File: config.mk
export PLATFORM = asap7
export DESIGN_NAME = fprint_gated_pio
export DESIGN_NICKNAME = d
export VERILOG_FILES = /design/src/rtl/fprint_gated_pio_pkg.sv /design/src/rtl/fprint_pio_fifo.sv /design/src/rtl/fprint_gated_pio.sv
export SDC_FILE = /design/constraint.sdc
export NUM_CORES = 1
export LEC_CHECK = 0
export CAP_MARGIN = 20
export CORE_AREA = 2 2 11.3 15.1
export CORNER = BC
export DETAILED_ROUTE_END_ITERATION = 8
export DIE_AREA = 0 0 13.3 17.1
export DONT_BUFFER_PORTS = 1
export PLACE_DENSITY = 0.63
export SLEW_MARGIN = 10
export SYNTH_ARGS = -nofsm -noshare
export SYNTH_HDL_FRONTEND = slang
export SYNTH_SLANG_ARGS = --single-unit
File: constraint.sdc
# times in ps, capacitances in fF
create_clock -name clk -period 326 [get_ports clk]
set_input_delay 48.9 -clock clk [delete_from_list [all_inputs] [get_ports clk]]
set_output_delay 48.9 -clock clk [all_outputs]
set_load 0.5 [all_outputs]
File: src/rtl/fprint_gated_pio_pkg.sv
// -----------------------------------------------------------------------------
// fprint_gated_pio_pkg
// Shared types and helpers for the task-gated PIO commit buffer.
//   state_t     : controller states (IDLE / COLLECT / DRAIN)
//   CNT_W       : width of the optional statistics counters
//   clog2_safe  : index width that never collapses to zero bits
// -----------------------------------------------------------------------------
package fprint_gated_pio_pkg;

  typedef enum logic [1:0] {
    ST_IDLE    = 2'd0,
    ST_COLLECT = 2'd1,
    ST_DRAIN   = 2'd2
  } state_t;

  localparam int CNT_W = 16;

  // A single channel or single entry still needs a 1-bit index.
  function automatic int clog2_safe(input int n);
    return (n <= 1) ? 1 : $clog2(n);
  endfunction

endpackage

File: src/rtl/fprint_pio_fifo.sv
// -----------------------------------------------------------------------------
// fprint_pio_fifo
// Synchronous FIFO holding {src, data} entries of the commit buffer.
// Ports:
//   clk, reset      : clock, asynchronous active-high reset
//   push, wdata     : write an entry (ignored when full)
//   pop, rdata      : rdata shows the head entry; pop removes it (ignored when empty)
//   flush           : empty the FIFO; takes priority over push and pop
//   full, empty     : status flags
//   level           : number of entries held (0..DEPTH)
// DEPTH must be a power of two so the pointers wrap naturally.
// -----------------------------------------------------------------------------
module fprint_pio_fifo
  import fprint_gated_pio_pkg::*;
#(
  parameter int DEPTH = 8,
  parameter int W     = 5,
  localparam int PTR_W = clog2_safe(DEPTH),
  localparam int LVL_W = $clog2(DEPTH + 1)
) (
  input  logic             clk,
  input  logic             reset,
  input  logic             push,
  input  logic [W-1:0]     wdata,
  input  logic             pop,
  output logic [W-1:0]     rdata,
  input  logic             flush,
  output logic             full,
  output logic             empty,
  output logic [LVL_W-1:0] level
);

  logic [W-1:0]     mem_r [DEPTH];
  logic [PTR_W-1:0] wr_ptr_r;
  logic [PTR_W-1:0] rd_ptr_r;
  logic [LVL_W-1:0] level_r;
  logic             do_push_s;
  logic             do_pop_s;

  assign full      = (level_r == LVL_W'(DEPTH));
  assign empty     = (level_r == {LVL_W{1'b0}});
  assign level     = level_r;
  assign rdata     = mem_r[rd_ptr_r];
  assign do_push_s = push & ~full & ~flush;
  assign do_pop_s  = pop & ~empty & ~flush;

  // Entry storage; contents need no reset because level gates visibility.
  always_ff @(posedge clk) begin
    if (do_push_s) begin
      mem_r[wr_ptr_r] <= wdata;
    end
  end

  // Pointer and occupancy tracking.
  always_ff @(posedge clk or posedge reset) begin
    if (reset) begin
      wr_ptr_r <= {PTR_W{1'b0}};
      rd_ptr_r <= {PTR_W{1'b0}};
      level_r  <= {LVL_W{1'b0}};
    end else if (flush) begin
      wr_ptr_r <= {PTR_W{1'b0}};
      rd_ptr_r <= {PTR_W{1'b0}};
      level_r  <= {LVL_W{1'b0}};
    end else begin
      if (do_push_s) begin
        wr_ptr_r <= wr_ptr_r + PTR_W'(1'b1);
      end
      if (do_pop_s) begin
        rd_ptr_r <= rd_ptr_r + PTR_W'(1'b1);
      end
      level_r <= level_r + LVL_W'(do_push_s) - LVL_W'(do_pop_s);
    end
  end

endmodule

File: src/rtl/fprint_gated_pio.sv
// -----------------------------------------------------------------------------
// fprint_gated_pio
// Task-gated PIO commit buffer. Redundant cores post PIO writes tagged with a
// task key; writes matching the active task are buffered and reach the PIO
// only after release_req, discard throws them away.
// Ports:
//   clk, reset            : clock, asynchronous active-high reset
//   task_set, task_key    : open a task (or restart the open one) with this key
//   task_busy             : high while committing; task_set is ignored then
//   release_req           : fingerprints matched, commit the buffer
//                           ("release" is a reserved word, hence the name)
//   discard               : fingerprints mismatched, flush the buffer
//   wr_valid/data/key     : per-channel write requests, channel 0 in LSBs
//   wr_ready              : per-channel accept (only the granted channel)
//   pio_out, pio_src      : committed PIO value and its source channel
//   pio_strobe            : 1-cycle pulse when pio_out updates
//   drop_pulse            : 1-cycle pulse after a key-mismatched write
//   fill_level            : entries currently held
// Optional build macro FPRINT_GPIO_STATS_EN adds drop_count/commit_count,
// saturating counters of dropped writes and PIO strobes.
// -----------------------------------------------------------------------------
module fprint_gated_pio
  import fprint_gated_pio_pkg::*;
#(
  parameter int NUM_CH = 2,
  parameter int DATA_W = 4,
  parameter int KEY_W  = 8,
  parameter int DEPTH  = 8,
  localparam int SRC_W = clog2_safe(NUM_CH),
  localparam int LVL_W = $clog2(DEPTH + 1)
) (
  input  logic                     clk,
  input  logic                     reset,
  input  logic                     task_set,
  input  logic [KEY_W-1:0]         task_key,
  output logic                     task_busy,
  input  logic                     release_req,
  input  logic                     discard,
  input  logic [NUM_CH-1:0]        wr_valid,
  input  logic [NUM_CH*DATA_W-1:0] wr_data,
  input  logic [NUM_CH*KEY_W-1:0]  wr_key,
  output logic [NUM_CH-1:0]        wr_ready,
  output logic [DATA_W-1:0]        pio_out,
  output logic                     pio_strobe,
  output logic [SRC_W-1:0]         pio_src,
  output logic                     drop_pulse,
  output logic [LVL_W-1:0]         fill_level
`ifdef FPRINT_GPIO_STATS_EN
  ,
  output logic [CNT_W-1:0]         drop_count,
  output logic [CNT_W-1:0]         commit_count
`endif
);

  localparam int ENT_W = SRC_W + DATA_W;

  state_t             state_r;
  state_t             state_nxt_s;
  logic [KEY_W-1:0]   key_r;
  logic [SRC_W-1:0]   grant_idx_s;
  logic               grant_any_s;
  logic [KEY_W-1:0]   grant_key_s;
  logic [DATA_W-1:0]  grant_data_s;
  logic               key_match_s;
  logic               push_s;
  logic               pop_s;
  logic               flush_s;
  logic               drop_s;
  logic               fifo_full_s;
  logic               fifo_empty_s;
  logic [LVL_W-1:0]   fifo_level_s;
  logic [ENT_W-1:0]   fifo_rdata_s;

  // Fixed priority: the lowest-numbered requesting channel wins.
  function automatic logic [SRC_W-1:0] first_set(input logic [NUM_CH-1:0] v);
    logic [SRC_W-1:0] idx;
    idx = {SRC_W{1'b0}};
    for (int i = NUM_CH - 1; i >= 0; i--) begin
      idx = v[i] ? SRC_W'(i) : idx;
    end
    return idx;
  endfunction

  assign grant_any_s  = |wr_valid;
  assign grant_idx_s  = first_set(wr_valid);
  assign grant_key_s  = wr_key[int'(grant_idx_s) * KEY_W +: KEY_W];
  assign grant_data_s = wr_data[int'(grant_idx_s) * DATA_W +: DATA_W];
  assign key_match_s  = (grant_key_s == key_r);
  assign task_busy    = (state_r == ST_DRAIN);
  assign fill_level   = fifo_level_s;

  fprint_pio_fifo #(
    .DEPTH (DEPTH),
    .W     (ENT_W)
  ) u_fifo (
    .clk   (clk),
    .reset (reset),
    .push  (push_s),
    .wdata ({grant_idx_s, grant_data_s}),
    .pop   (pop_s),
    .rdata (fifo_rdata_s),
    .flush (flush_s),
    .full  (fifo_full_s),
    .empty (fifo_empty_s),
    .level (fifo_level_s)
  );

  // State register and active task key.
  always_ff @(posedge clk or posedge reset) begin
    if (reset) begin
      state_r <= ST_IDLE;
      key_r   <= {KEY_W{1'b0}};
    end else begin
      state_r <= state_nxt_s;
      if (task_set && (state_r != ST_DRAIN)) begin
        key_r <= task_key;
      end
    end
  end

  // Next-state decode; task_set outranks discard, discard outranks release.
  always_comb begin
    state_nxt_s = state_r;
    case (state_r)
      ST_IDLE: begin
        if (task_set) begin
          state_nxt_s = ST_COLLECT;
        end else begin
          state_nxt_s = ST_IDLE;
        end
      end
      ST_COLLECT: begin
        if (task_set) begin
          state_nxt_s = ST_COLLECT;
        end else if (discard) begin
          state_nxt_s = ST_IDLE;
        end else if (release_req) begin
          // A write accepted on the release edge must still be committed.
          state_nxt_s = (!fifo_empty_s || push_s) ? ST_DRAIN : ST_IDLE;
        end else begin
          state_nxt_s = ST_COLLECT;
        end
      end
      ST_DRAIN: begin
        if (fifo_empty_s || (pop_s && (fifo_level_s == LVL_W'(1'b1)))) begin
          state_nxt_s = ST_IDLE;
        end else begin
          state_nxt_s = ST_DRAIN;
        end
      end
      default: begin
        state_nxt_s = ST_IDLE;
      end
    endcase
  end

  // Per-state handshakes and buffer control.
  always_comb begin
    wr_ready = {NUM_CH{1'b0}};
    push_s   = 1'b0;
    pop_s    = 1'b0;
    flush_s  = 1'b0;
    drop_s   = 1'b0;
    case (state_r)
      ST_COLLECT: begin
        flush_s = task_set | discard;
        if (grant_any_s) begin
          if (key_match_s) begin
            // Full buffer backpressures rather than dropping.
            wr_ready[grant_idx_s] = ~fifo_full_s;
            push_s                = ~fifo_full_s;
          end else begin
            // Foreign-task writes are consumed and never stored.
            wr_ready[grant_idx_s] = 1'b1;
            drop_s                = 1'b1;
          end
        end else begin
          push_s = 1'b0;
        end
      end
      ST_DRAIN: begin
        pop_s = ~fifo_empty_s;
      end
      ST_IDLE: begin
        pop_s = 1'b0;
      end
      default: begin
        pop_s = 1'b0;
      end
    endcase
  end

  // PIO output registers; pio_out only moves together with pio_strobe.
  always_ff @(posedge clk or posedge reset) begin
    if (reset) begin
      pio_out    <= {DATA_W{1'b0}};
      pio_src    <= {SRC_W{1'b0}};
      pio_strobe <= 1'b0;
      drop_pulse <= 1'b0;
    end else begin
      pio_strobe <= pop_s;
      drop_pulse <= drop_s;
      if (pop_s) begin
        pio_out <= fifo_rdata_s[DATA_W-1:0];
        pio_src <= fifo_rdata_s[ENT_W-1:DATA_W];
      end
    end
  end

`ifdef FPRINT_GPIO_STATS_EN
  // Saturating drop/commit statistics, cleared only by reset.
  always_ff @(posedge clk or posedge reset) begin
    if (reset) begin
      drop_count   <= {CNT_W{1'b0}};
      commit_count <= {CNT_W{1'b0}};
    end else begin
      if (drop_pulse && (drop_count != {CNT_W{1'b1}})) begin
        drop_count <= drop_count + CNT_W'(1'b1);
      end
      if (pio_strobe && (commit_count != {CNT_W{1'b1}})) begin
        commit_count <= commit_count + CNT_W'(1'b1);
      end
    end
  end
`else
  // Statistics disabled: no counter ports or logic.
`endif

endmodule

## Word level (Yosys, flattened, before mapping)

Memory sizes are Yosys's and may differ from the RTL's. A register that Yosys moved wholly into a read port is not among the register bits.
Cells that the tools add are included.

- Bits in registers: 22
- Bits in writable memories: 40
- Input bits: 39
- Output and inout bits: 14
- Word-level logic and storage cells: 71
- Memories kept: 1

- Add/subtract/negate cells: 4
- Order comparisons: 2
- Eq/ne operators: 6
- Shift-type cells: 2
- Mux-type cells: 29
- Bitwise gates (word level): 9
- Reductions and logical operators: 11

Memories:

| name | depth | width | read ports | clocked after memory_dff | wr ports | RTL line | source |
|---|---|---|---|---|---|---|---|
| u_fifo.mem_r | 8 | 5 | 1 | 1 | 1 | fprint_pio_fifo.sv:33 | `logic [W-1:0] mem_r [DEPTH];` |

Operator list:

| operator | number |
|---|---|
| $mux 2 | 8 |
| $shiftx 16x5->8 | 1 |
| $mux 1 | 14 |
| $mux 3 | 4 |
| $eq 8x8->1 | 1 |
| $shiftx 8x4->4 | 1 |
| $add 3x1->3 const B | 2 |
| $pmux 2 s3 | 1 |
| $add 4x1->4 | 1 |
| $and 1x1->1 | 4 |
| $eq 4x1->1 const B | 1 |
| $eq 4x4->1 const B | 1 |
| $logic_not 4->1 | 1 |
| $mux 4 | 1 |
| $reduce_bool 2->1 | 2 |
| $sub 4x1->4 | 1 |
| $logic_and 1x1->1 | 3 |
| $not 1->1 | 3 |
| $and 2x2->2 | 1 |
| $eq 2x1->1 const B | 1 |
| $eq 2x2->1 const B | 1 |
| $logic_not 2->1 | 1 |
| $logic_or 1x1->1 | 2 |
| $lt 1x2->1 const B | 1 |
| other kinds (6) | 6 |

## Longest topological paths before layout

Gate-level depths: netlist (run 1).

- Depth in word-level cells: 13
- Gate-level depth with buffers: 11
- Depth with buffers taken out: 7

## Hierarchy

From an unflattened synthesis (run 1), not the netlist that was laid out.

- Cells, all modules: 410
- Area, all modules: 53.509 µm²

By module, submodules not included:

| module | instances | cells an instance | area each (µm²) |
|---|---|---|---|
| fprint_pio_fifo | 1 | 280 | 36.610 |
| fprint_gated_pio | 1 | 130 | 16.898 |

## Worst setup path after synthesis (run 1)

No wires, ideal clock.

- Path kind: input to output
- From: input port wr_valid[0]
- To: output port wr_ready[0]
- Data arrival time: 210.4 ps
- Required time: 277.1 ps
- Slack: 66.7 ps
- Cell stages on the path: 9
- Cell sequence: BUFx6f -> INVx3 -> BUFx6f -> AO211x2 -> AND4x1 -> OR5x1 -> BUFx6f -> OR2x2 -> OA211x2

- Cells in the longest elaborated chain, start to end: 9
- Elaborated cells between the ends (all ways): 13
- Classes of those cells: order compare (2); eq/ne (1); shift (1); mux (6); bitwise (1); reduce/logical (2)

Ends and longest elaborated chain:

| item | RTL line | source |
|---|---|---|
| start, declared | fprint_gated_pio.sv:39 | `input logic [NUM_CH-1:0] wr_valid,` |
| parallel branches: the longest is 7 deep, another holds $shiftx 16x5->8 | n/a |  |
| $mux 2 (*) | fprint_gated_pio.sv:167 | `if (grant_any_s) begin` |
| $mux 2 (*) | fprint_gated_pio.sv:164 | `case (state_r)` |
| end, declared | fprint_gated_pio.sv:42 | `output logic [NUM_CH-1:0] wr_ready,` |

Every way passes the cells marked *.

## Worst setup path after layout (run 1)

- From: register key_r[1]
- To: output port wr_ready[0]

- Cells in the longest elaborated chain, start to end: 4

Ends and longest elaborated chain:

| item | RTL line | source |
|---|---|---|
| start, declared | fprint_gated_pio.sv:59 | `logic [KEY_W-1:0] key_r;` |
| start signal, assigned | fprint_gated_pio.sv:112 | `key_r <= {KEY_W{1'b0}};` |
| start signal, assigned | fprint_gated_pio.sv:116 | `key_r <= task_key;` |
| $eq 8x8->1 | fprint_gated_pio.sv:88 | `assign key_match_s = (grant_key_s == key_r);` |
| $mux 2 | fprint_gated_pio.sv:168 | `if (key_match_s) begin` |
| $mux 2 | fprint_gated_pio.sv:167 |  |
| $mux 2 | fprint_gated_pio.sv:164 |  |

No other way between the ends.

==> results of run 1 <==
==> worst paths after layout <==
path / to / from / slack (ps)
min reg2reg: u_fifo.mem_r[1][1] / u_fifo.mem_r[1][1] / 36
min in group asynchronous: key_r[1] / reset / 29
min: key_r[1] / task_key[1] / 4
max reg2reg: u_fifo.mem_r[1][0] / key_r[1] / 50
max in group asynchronous: pio_out[2] / reset / 263
max: wr_ready[0] / key_r[1] / 15
==> cell type report <==
class	count	area, µm²
repair buffers	1	0.08748
well taps	94	2.741
clock buffers	12	1.210
clock inverters	3	0.2187
fillers	633	56.59
multi-input cells	282	30.18
tie cells	27	1.181
flip-flops and latches	67	21.90
inverters	69	3.076
==> metal layers <==
layer / up-vias / wire [µm] / GRT usage, %
M2: 2107 / 394 / 11.27
M1: 1529 / - / -
M4: 35 / 118 / 3.261
M7: - / 0 / 0
M5: 0 / 46 / 2.140
M6: 0 / 0 / 0
M3: 167 / 568 / 12.46
==> kinds of logic (layout without fill, tap and decap cells) <==
kind of cell,count (synthesis),after routing,share of synthesized area [%]
and+or+nand+nor,157,157,25.67
buffers and inverters,104,85,10.56
other,1,27,0.07506
DFF,67,67,37.58
xor gates and xnor gates,5,5,1.376
AOI/OAI and AO/OA,120,120,24.74
==> Yosys cell counts <==
master / n
AO21x1: 22
DFFASRHQNx1: 27
BUFx3: 8
INVx1: 67
OR4x1: 31
OAI21x1: 3
OR2x6: 1
OR2x2: 3
AOI21x1: 7
NOR3x1: 6
DFFHQNx1: 40
AO211x2: 14
TIEHIx1: 1
BUFx6f: 5
AO31x2: 1
BUFx2: 21
OA211x2: 23
OAI22x1: 1
AND3x1: 17
OA21x2: 49
OR5x1: 4
AND2x2: 9
INVx3: 2
NAND2x1: 60
AND4x1: 7
AND5x1: 1
OR3x1: 18
XNOR2x2: 5
BUFx4f: 1
==> sequential cells by signal (all words and copies together) (netlist names) <==
name / cells
u_fifo.rd_ptr_r: 3
u_fifo.wr_ptr_r: 3
pio_out: 4
u_fifo.level: 4
key_r: 8
pio_src: 1
pio_strobe: 1
drop_pulse: 1
u_fifo.mem_r: 40
state_r: 2
==> worst max-delay path: cells and delay by family (launching register included) <==
family                 cells  cell delay (ps)
buffers and inverters      1               15
AO/OA/AOI/OAI              1               23
flip-flops                 1               49
AND/OR/NAND/NOR            4              126
==> layout by cell type, fill, tap and decap left out <==
master	instances
AND2x2	9
AND3x1	17
AND4x1	7
AND5x1	1
AO211x2	14
AO21x1	22
AO31x2	1
AOI21x1	7
BUFx2	1
BUFx3	1
BUFx4	10
BUFx4f	1
DFFASRHQNx1	27
DFFHQNx1	40
INVx1	67
INVx3	5
NAND2x1	60
NOR3x1	6
OA211x2	23
OA21x2	49
OAI21x1	3
OAI22x1	1
OR2x2	3
OR2x6	1
OR3x1	18
OR4x1	31
OR5x1	4
TIEHIx1	27
XNOR2x2	5
==> per-stage QoR <==
step | setup slack, ps | hold slack (ps) | area, µm² | instances
3_3_place_gp | 43.58 | 36.09 | 59.17 | 540
2_1_floorplan | 66.68 | 35.21 | 59.41 | 480
6_report | 15.02 | 3.995 | 60.59 | 555
5_1_grt | 5.561 | 1.545 | 60.59 | 555
4_1_cts | 13.10 | 2.774 | 60.59 | 555
3_5_place_dp | 37.98 | 36.43 | 59.17 | 540
==> power breakdown <==
group | total [mW] | switching (mW) | internal (mW)
sequential | 0.282 | 0.00410 | 0.277
combinational | 0.0560 | 0.0327 | 0.0232
clock | 0.199 | 0.110 | 0.0889
==> impl_metrics.toml, run 1 <==
[yosys]
synthesis.area_um2 = 58.28
synth_area_leaders = "DFFHQNx1 (20%), DFFASRHQNx1 (18%), NAND2x1 (9.0%)"
yosys_warnings = 1
postSynthAreaPerCell_um2 = 0.1284
synth_cell_types = 29
synth_seq_cells = 67
synth_top_area_cell = "DFFHQNx1"
syn_inst = 454
ys_seq_area_share_pct = 37.58
yosysTopAreaCellShare_pct = 20.02

[timing]
tightest_slew_ps = 177.7
layout_min_cycle_time_ps = 311.0
grt_setup_unrepaired = "false"
min_period_over_period_pct = 95.39
relSlewSlack_pct = 44.48
fmax_mhz = 3216
tns_ps = 0
finClkSkew_ps = 2.840
setup_violations = 0
hold_viol_final = 0
slew_viol_final = 0

[clock_network]
hold_buffers = 0
cts_sinks = 67
clock_path_buffers = 2
ctsRootBufferMaster = "BUFx4"
cts_tree = "done"
cts_setup_buffers = 0
cts_buffers = 9
cts.clk_slew.worst_paths_ps = 16
clock_latency_ps = 46
cts_resized = 0
htreeDepth = 3

[hold_path]
hold_depth = 1
hp-class = "primary input to register"

[layout]
nets = 496
n_antenna_cell = 0
area_growth_pct = 3.978
utilization_pct = 51.71
drive_above_1_share_pct = 26.68

[setup_path]
slowest_delay_ps = 60
cp-start-kind = "register"
endpoint_kind = "output port"
cp.required_ps = 277
cpMaxStageDelayCell = "OR5x1"
path_cells = "INVx1 > OR4x1 > AND4x1 > OR5x1 > OR2x2 > OA211x2"
critPathKind = "register to output port"
cp_max_fo = 13
reg2reg_depth = 7
cp_data_arrival_time_ps = 262

[routing]
drc_errors = 0
first_iter_violations = 76
drt-vias-per-instance = 6.915
antenna_left = 0
dr.pass1.iters = 4
vias = 3838
wl_mm = 1.128
wl_per_cell_um = 2.032

[placed_design]
dpl.hpwl_um = 855
port-buffer-count = 0
place.gp.congestion = 0.5460

[global_routing]
grt_usage_pct = 5.984
grt_start_max_net_pins = 44
grt_pass1_vias = 3735
grt-ovfl-total = 0
grt_pass1_wl_mm = 1.797

[floorplanning]
io_pins = 53
core_area_um2 = 117.2
floorplan.initialDensity_pct = 49.73
die_h_um = 17.10
fp-row-count = 47
die_area_um2 = 227.4
die_w_um = 13.30

[power]
leakage_nw = 35.36
ir_worst_vdd_mv = 2.723
power_density_nw_per_um2 = 8860
totalPowerFinal_mw = 0.5369

[outcome]
outcome = "finished, final reports clean"

[job]
drv_cap = 0
Power figures use the tool's default switching activity.
==> run 2, diff against run 1 <==
--- a/config.mk
+++ b/config.mk
@@ -11,7 +11,8 @@
 export DETAILED_ROUTE_END_ITERATION = 8
 export DIE_AREA = 0 0 13.3 17.1
 export DONT_BUFFER_PORTS = 1
-export PLACE_DENSITY = 0.63
+export HOLD_SLACK_MARGIN = 5.0
+export PLACE_DENSITY = 0.62
 export SLEW_MARGIN = 10
 export SYNTH_ARGS = -nofsm -noshare
 export SYNTH_HDL_FRONTEND = slang
==> run 2 against run 1 <==
Via count rose by 2.6%. Core utilization rose by 0.90 points. Clock skew grew 0.71 ps. Die area is the same. Fmax decreased by 0.66%. Sequential share of layout area is 0.62 points lower. Count of clock-buffer cells in the layout is 2 lower. Final cell count is 1.8% higher. First-iteration DRC count grew 47%. Total power is 8.2% higher. Hold slack gained 5.3 ps. Wire length is 2.9% higher.
==> impl_metrics.toml, run 2 (same netlist as run 1, synthesis figures left out) <==
[timing]
setup_violations = 0
fmax_mhz = 3194
min_period_over_period_pct = 96.03
relSlewSlack_pct = 46.26
hold_viol_final = 0
tightest_slew_ps = 172.0
tns_ps = 0
layout_min_cycle_time_ps = 313.1
grt_setup_unrepaired = "false"
finClkSkew_ps = 3.551
slew_viol_final = 0

[power]
ir_worst_vdd_mv = 3.820
leakage_nw = 36.18
power_density_nw_per_um2 = 9424

[global_routing]
grt_pass1_wl_mm = 1.816
grt_start_max_net_pins = 44
grt_usage_pct = 6.123
grt_pass1_vias = 3557
grt-ovfl-total = 0

[floorplanning]
die_w_um = 13.30
die_area_um2 = 227.4
core_area_um2 = 117.2
io_pins = 53
floorplan.initialDensity_pct = 49.73
die_h_um = 17.10
fp-row-count = 47

[clock_network]
htreeDepth = 3
clock_latency_ps = 47
ctsRootBufferMaster = "BUFx4"
cts.clk_slew.worst_paths_ps = 18
cts_tree = "done"
cts_buffers = 9
clock_path_buffers = 2
cts_sinks = 67

[job]
drv_cap = 0

[layout]
regMostFlops = "u_fifo.mem_r"
drive_above_1_share_pct = 28.24
top_regs = "u_fifo.mem_r: 40 flops, key_r: 8 flops"
area_growth_pct = 5.780
fin_area_um2 = 61.64
final_cell_mix = "INVx1 (67), NAND2x1 (60), OA21x2 (49)"
layout_commonest_cell = "INVx1"
nets = 505
largest_register_ff_count = 40
final_cells = 565
n_antenna_cell = 0

[setup_path]
cp.required_ps = 277
crit_buf_inv = 1
cp_data_arrival_time_ps = 264
reg2reg_slack_ps = 51
critPathKind = "register to output port"
cp_top_family = "simple AND/OR/NAND/NOR gates"
slowest_delay_ps = 60
cp_max_fo = 13
cpMaxStageDelayCell = "OR5x1"
cp.depth = 6
cp-start-kind = "register"
path_cells = "INVx1 > OR4x1 > AND4x1 > OR5x1 > OR2x2 > OA211x2"
reg2reg_depth = 7
endpoint_kind = "output port"

[routing]
dr.pass1.iters = 2
antenna_left = 0
drt-vias-per-instance = 6.972
drc_errors = 0
first_iter_violations = 112
wl_per_cell_um = 2.055
vias = 3939
wl_mm = 1.161

[outcome]
outcome = "finished, final reports clean"

[placed_design]
dp.cells = 540
place.gp.congestion = 0.5805
port-buffer-count = 0
dpl.hpwl_um = 868.2
placed_area_um2 = 59.17

[hold_path]
hold_depth = 2
hp-class = "primary input to register"
run 2: cell types whose count changed in the layout (fill, tap and decap cells not counted):
cell | before | now
BUFx4f | 1 | 0
BUFx4 | 10 | 9
INVx5 | 0 | 1
INVx3 | 5 | 7
BUFx2 | 1 | 9
BUFx24 | 0 | 1
run 2: what timing repair did:
| item | CTS | global route |
|---|---|---|
| gates resized for setup | 0 | 0 |
| setup buffers | 0 | 0 |
| endpoints found under the hold margin | 9 | 0 |
| hold buffers | 9 | 0 |
run 2: power breakdown:
group	switching, mW	internal (mW)
combinational	0.0337	0.0250
clock	0.124	0.117
sequential	0.00413	0.277
total	0.162	0.419
run 2: stage by stage:
stage	hold slack (ps)	setup slack (ps)	total power, mW	util [%]
after floorplan	35.21	66.68	0.3508	-
after global placement	36.35	41.93	0.3470	50.49
after detailed placement	36.51	40.14	0.3473	50.49
after CTS	8.386	12.35	0.5840	52.61
after global routing	6.344	2.967	0.5967	52.61
final	9.273	12.95	0.5809	52.61
run 2: worst reg2reg max path, delay by kind of cell, from the launching register on:
kind	cells	stage delay, ps
AND/OR/NAND/NOR	5	192
flip-flops	1	49
AO/OA/AOI/OAI	1	9
buffers and inverters	1	15
run 2: worst paths after layout:
| kind | start | endpoint |
|---|---|---|
| setup / recovery | key_r[1] | wr_ready[1] |
| hold / removal | discard | state_r[1] |
| setup reg to reg | key_r[1] | u_fifo.mem_r[1][2] |
| hold reg to reg | u_fifo.mem_r[1][0] | u_fifo.mem_r[1][0] |
| max in group asynchronous | reset | key_r[1] |
| min in group asynchronous | reset | u_fifo.rd_ptr_r[1] |
run 2: layout make-up:
| cell class | count | area (µm²) |
|---|---|---|
| tie | 27 | 1.181 |
| clock buffer | 10 | 1.356 |
| clock inverter | 6 | 0.4666 |
| inverter | 69 | 3.076 |
| tap | 94 | 2.741 |
| timing repair buffer | 10 | 0.7436 |
| sequential | 67 | 21.90 |
| fill | 622 | 55.54 |
| multi-input combinational | 282 | 30.18 |
run 2: metal layers:
| layer | up-vias | wire [µm] | global-route usage (%) |
|---|---|---|---|
| M2 | 2145 | 409 | 11.55 |
| M6 | 0 | 0 | 0 |
| M3 | 201 | 580 | 12.69 |
| M7 | - | 0 | 0 |
| M4 | 43 | 126 | 3.416 |
| M5 | 2 | 45 | 2.175 |
| M1 | 1548 | - | - |
==> run 3, diff against run 2 <==
--- a/config.mk
+++ b/config.mk
@@ -12,6 +12,7 @@
 export DIE_AREA = 0 0 13.3 17.1
 export DONT_BUFFER_PORTS = 1
 export HOLD_SLACK_MARGIN = 5.0
+export MAX_ROUTING_LAYER = M5
 export PLACE_DENSITY = 0.62
 export SLEW_MARGIN = 10
 export SYNTH_ARGS = -nofsm -noshare
==> run 3 against run 2 <==
Final area increased by 0.78%. Die area is the same. Non-clock buffer count unchanged. First-iteration DRC count is 2.7% lower. Clock skew down 0.49 ps. Hold slack gained 0.97 ps. Fmax decreased by 0.90%. Critical path depth is the same. Total power grew 9.3%. Worst setup slack worse by 2.8 ps. Core utilization is 0.41 points higher. Via count decreased by 0.79%.
==> impl_metrics.toml, run 3 (same netlist as run 1, synthesis figures left out) <==
[job]
drv_cap = 0

[layout]
layout_commonest_cell = "INVx1"
largest_register_ff_count = 40
drive_above_1_share_pct = 28.24
n_antenna_cell = 0
utilization_pct = 53.02
final_cell_mix = "INVx1 (67), NAND2x1 (60), OA21x2 (49)"
seq_area_um2 = 21.90
area_growth_pct = 6.605
fill_cells = 628
nets = 505
top_regs = "u_fifo.mem_r: 40 flops, key_r: 8 flops"
regMostFlops = "u_fifo.mem_r"
multi_input_area_um2 = 30.18

[clock_network]
cts.clk_slew.worst_paths_ps = 17
cts_buffers = 9
clock_path_buffers = 2
cts_sinks = 67
htreeDepth = 3
clock_latency_ps = 47
cts_tree = "done"
ctsRootBufferMaster = "BUFx4"

[routing]
drt-vias-per-instance = 6.917
wl_mm = 1.160
dr.pass1.iters = 3
vias = 3908
m3_length_um = 570
wl_per_cell_um = 2.053
first_iter_violations = 109
wl_m4_um = 138
antenna_left = 0
drc_errors = 0
wl_m2_um = 400

[outcome]
outcome = "finished, final reports clean"

[global_routing]
grt_start_max_net_pins = 44
grt_pass1_vias = 3611
grt_usage_pct = 8.058
grt-ovfl-total = 0
grt_pass1_wl_mm = 1.829

[floorplanning]
floorplan.initialDensity_pct = 49.73
fp-row-count = 47
die_h_um = 17.10
die_w_um = 13.30
core_area_um2 = 117.2
io_pins = 53
die_area_um2 = 227.4

[timing]
slew_viol_final = 0
relSlewSlack_pct = 46.84
layout_min_cycle_time_ps = 315.9
fmax_mhz = 3166
tns_ps = 0
min_period_over_period_pct = 96.90
hold_viol_final = 0
grt_setup_unrepaired = "false"
setup_violations = 0
tightest_slew_ps = 170.1
finClkSkew_ps = 3.066

[hold_path]
hp-class = "primary input to register"
min-delay-start = "discard"

[power]
leakage_nw = 36.71
power_density_nw_per_um2 = 10220
ir_worst_vdd_mv = 3.644

[placed_design]
place.gp.congestion = 0.6339
dpl.hpwl_um = 875.3
port-buffer-count = 0

[setup_path]
rr_startpoint = "key_r[1]"
cp_data_arrival_time_ps = 267
cp.required_ps = 277
endpoint_kind = "output port"
path_cells = "INVx1 > OR4x1 > AND4x1 > OR5x1 > OR2x2 > OA211x2"
cp-start-kind = "register"
critPathKind = "register to output port"
crit_path_start = "key_r[1]"
reg2reg_slack_ps = 47
cpMaxStageDelayCell = "OR5x1"
slowest_delay_ps = 60
cp_max_fo = 13
==> run 3: area by class of cell <==
| cell class | count | area share, % |
|---|---|---|
| multi-input cells | 282 | 48.58 |
| flip-flops and latches | 67 | 35.25 |
| inverters | 69 | 4.952 |
| well taps | 94 | 4.412 |
| clock buffers | 14 | 3.473 |
| tie cells | 27 | 1.901 |
| repair buffers | 10 | 1.197 |
| clock inverters | 2 | 0.2347 |
==> run 3: final timing paths <==
path / end / depth (start not counted)
setup / recovery: wr_ready[1] / 6
hold / removal: state_r[1] / 2
setup reg to reg: u_fifo.mem_r[1][1] / 7
hold reg to reg: u_fifo.mem_r[1][0] / 1
max in group asynchronous: key_r[3] / 1
min in group asynchronous: u_fifo.rd_ptr_r[1] / 1
==> run 3: what timing repair did <==
item / 4_1_cts / 5_1_grt
setup buffers: 0 / 0
hold buffers: 9 / 0
endpoints found under the hold margin: 9 / 0
resized for setup: 0 / 0
==> run 3: report_power, final <==
group	internal [mW]	switching, mW	leakage [nW]
logic	0.0250	0.0338	26.7
clock network	0.178	0.116	2.00
registers	0.277	0.00422	8.04
total	0.481	0.154	36.7
==> run 3: per-stage QoR <==
step / hold slack [ps] / cell area [µm²] / setup WS [ps] / power [mW] / std cells
2_1_floorplan: 35.21 / 59.41 / 66.68 / 0.3508 / 480
3_3_place_gp: 36.36 / 59.17 / 41.80 / 0.3469 / 540
3_5_place_dp: 37.08 / 59.17 / 38.04 / 0.3475 / 540
4_1_cts: 8.741 / 62.13 / 10.19 / 0.6377 / 565
5_1_grt: 7.333 / 62.13 / 0.6096 / 0.6502 / 565
6_report: 10.25 / 62.13 / 10.11 / 0.6351 / 565
==> run 3: routing by layer <==
metal  vias up  share of wire, %  GRT usage [%]
M3         203                49          12.52
M6           0                 0              -
M5           0               4.4          2.382
M1        1548                 -              -
M2        2114                34          11.56
M7           -                 0              -
M4          43                12          3.830
==> run 3: worst max-delay path: cells and delay by family, from the launching register on <==
kind,cells,cell delay (ps)
AOI/OAI and AO/OA,1,23
buffers and inverters,1,16
and+or+nand+nor,4,127
DFF,1,50
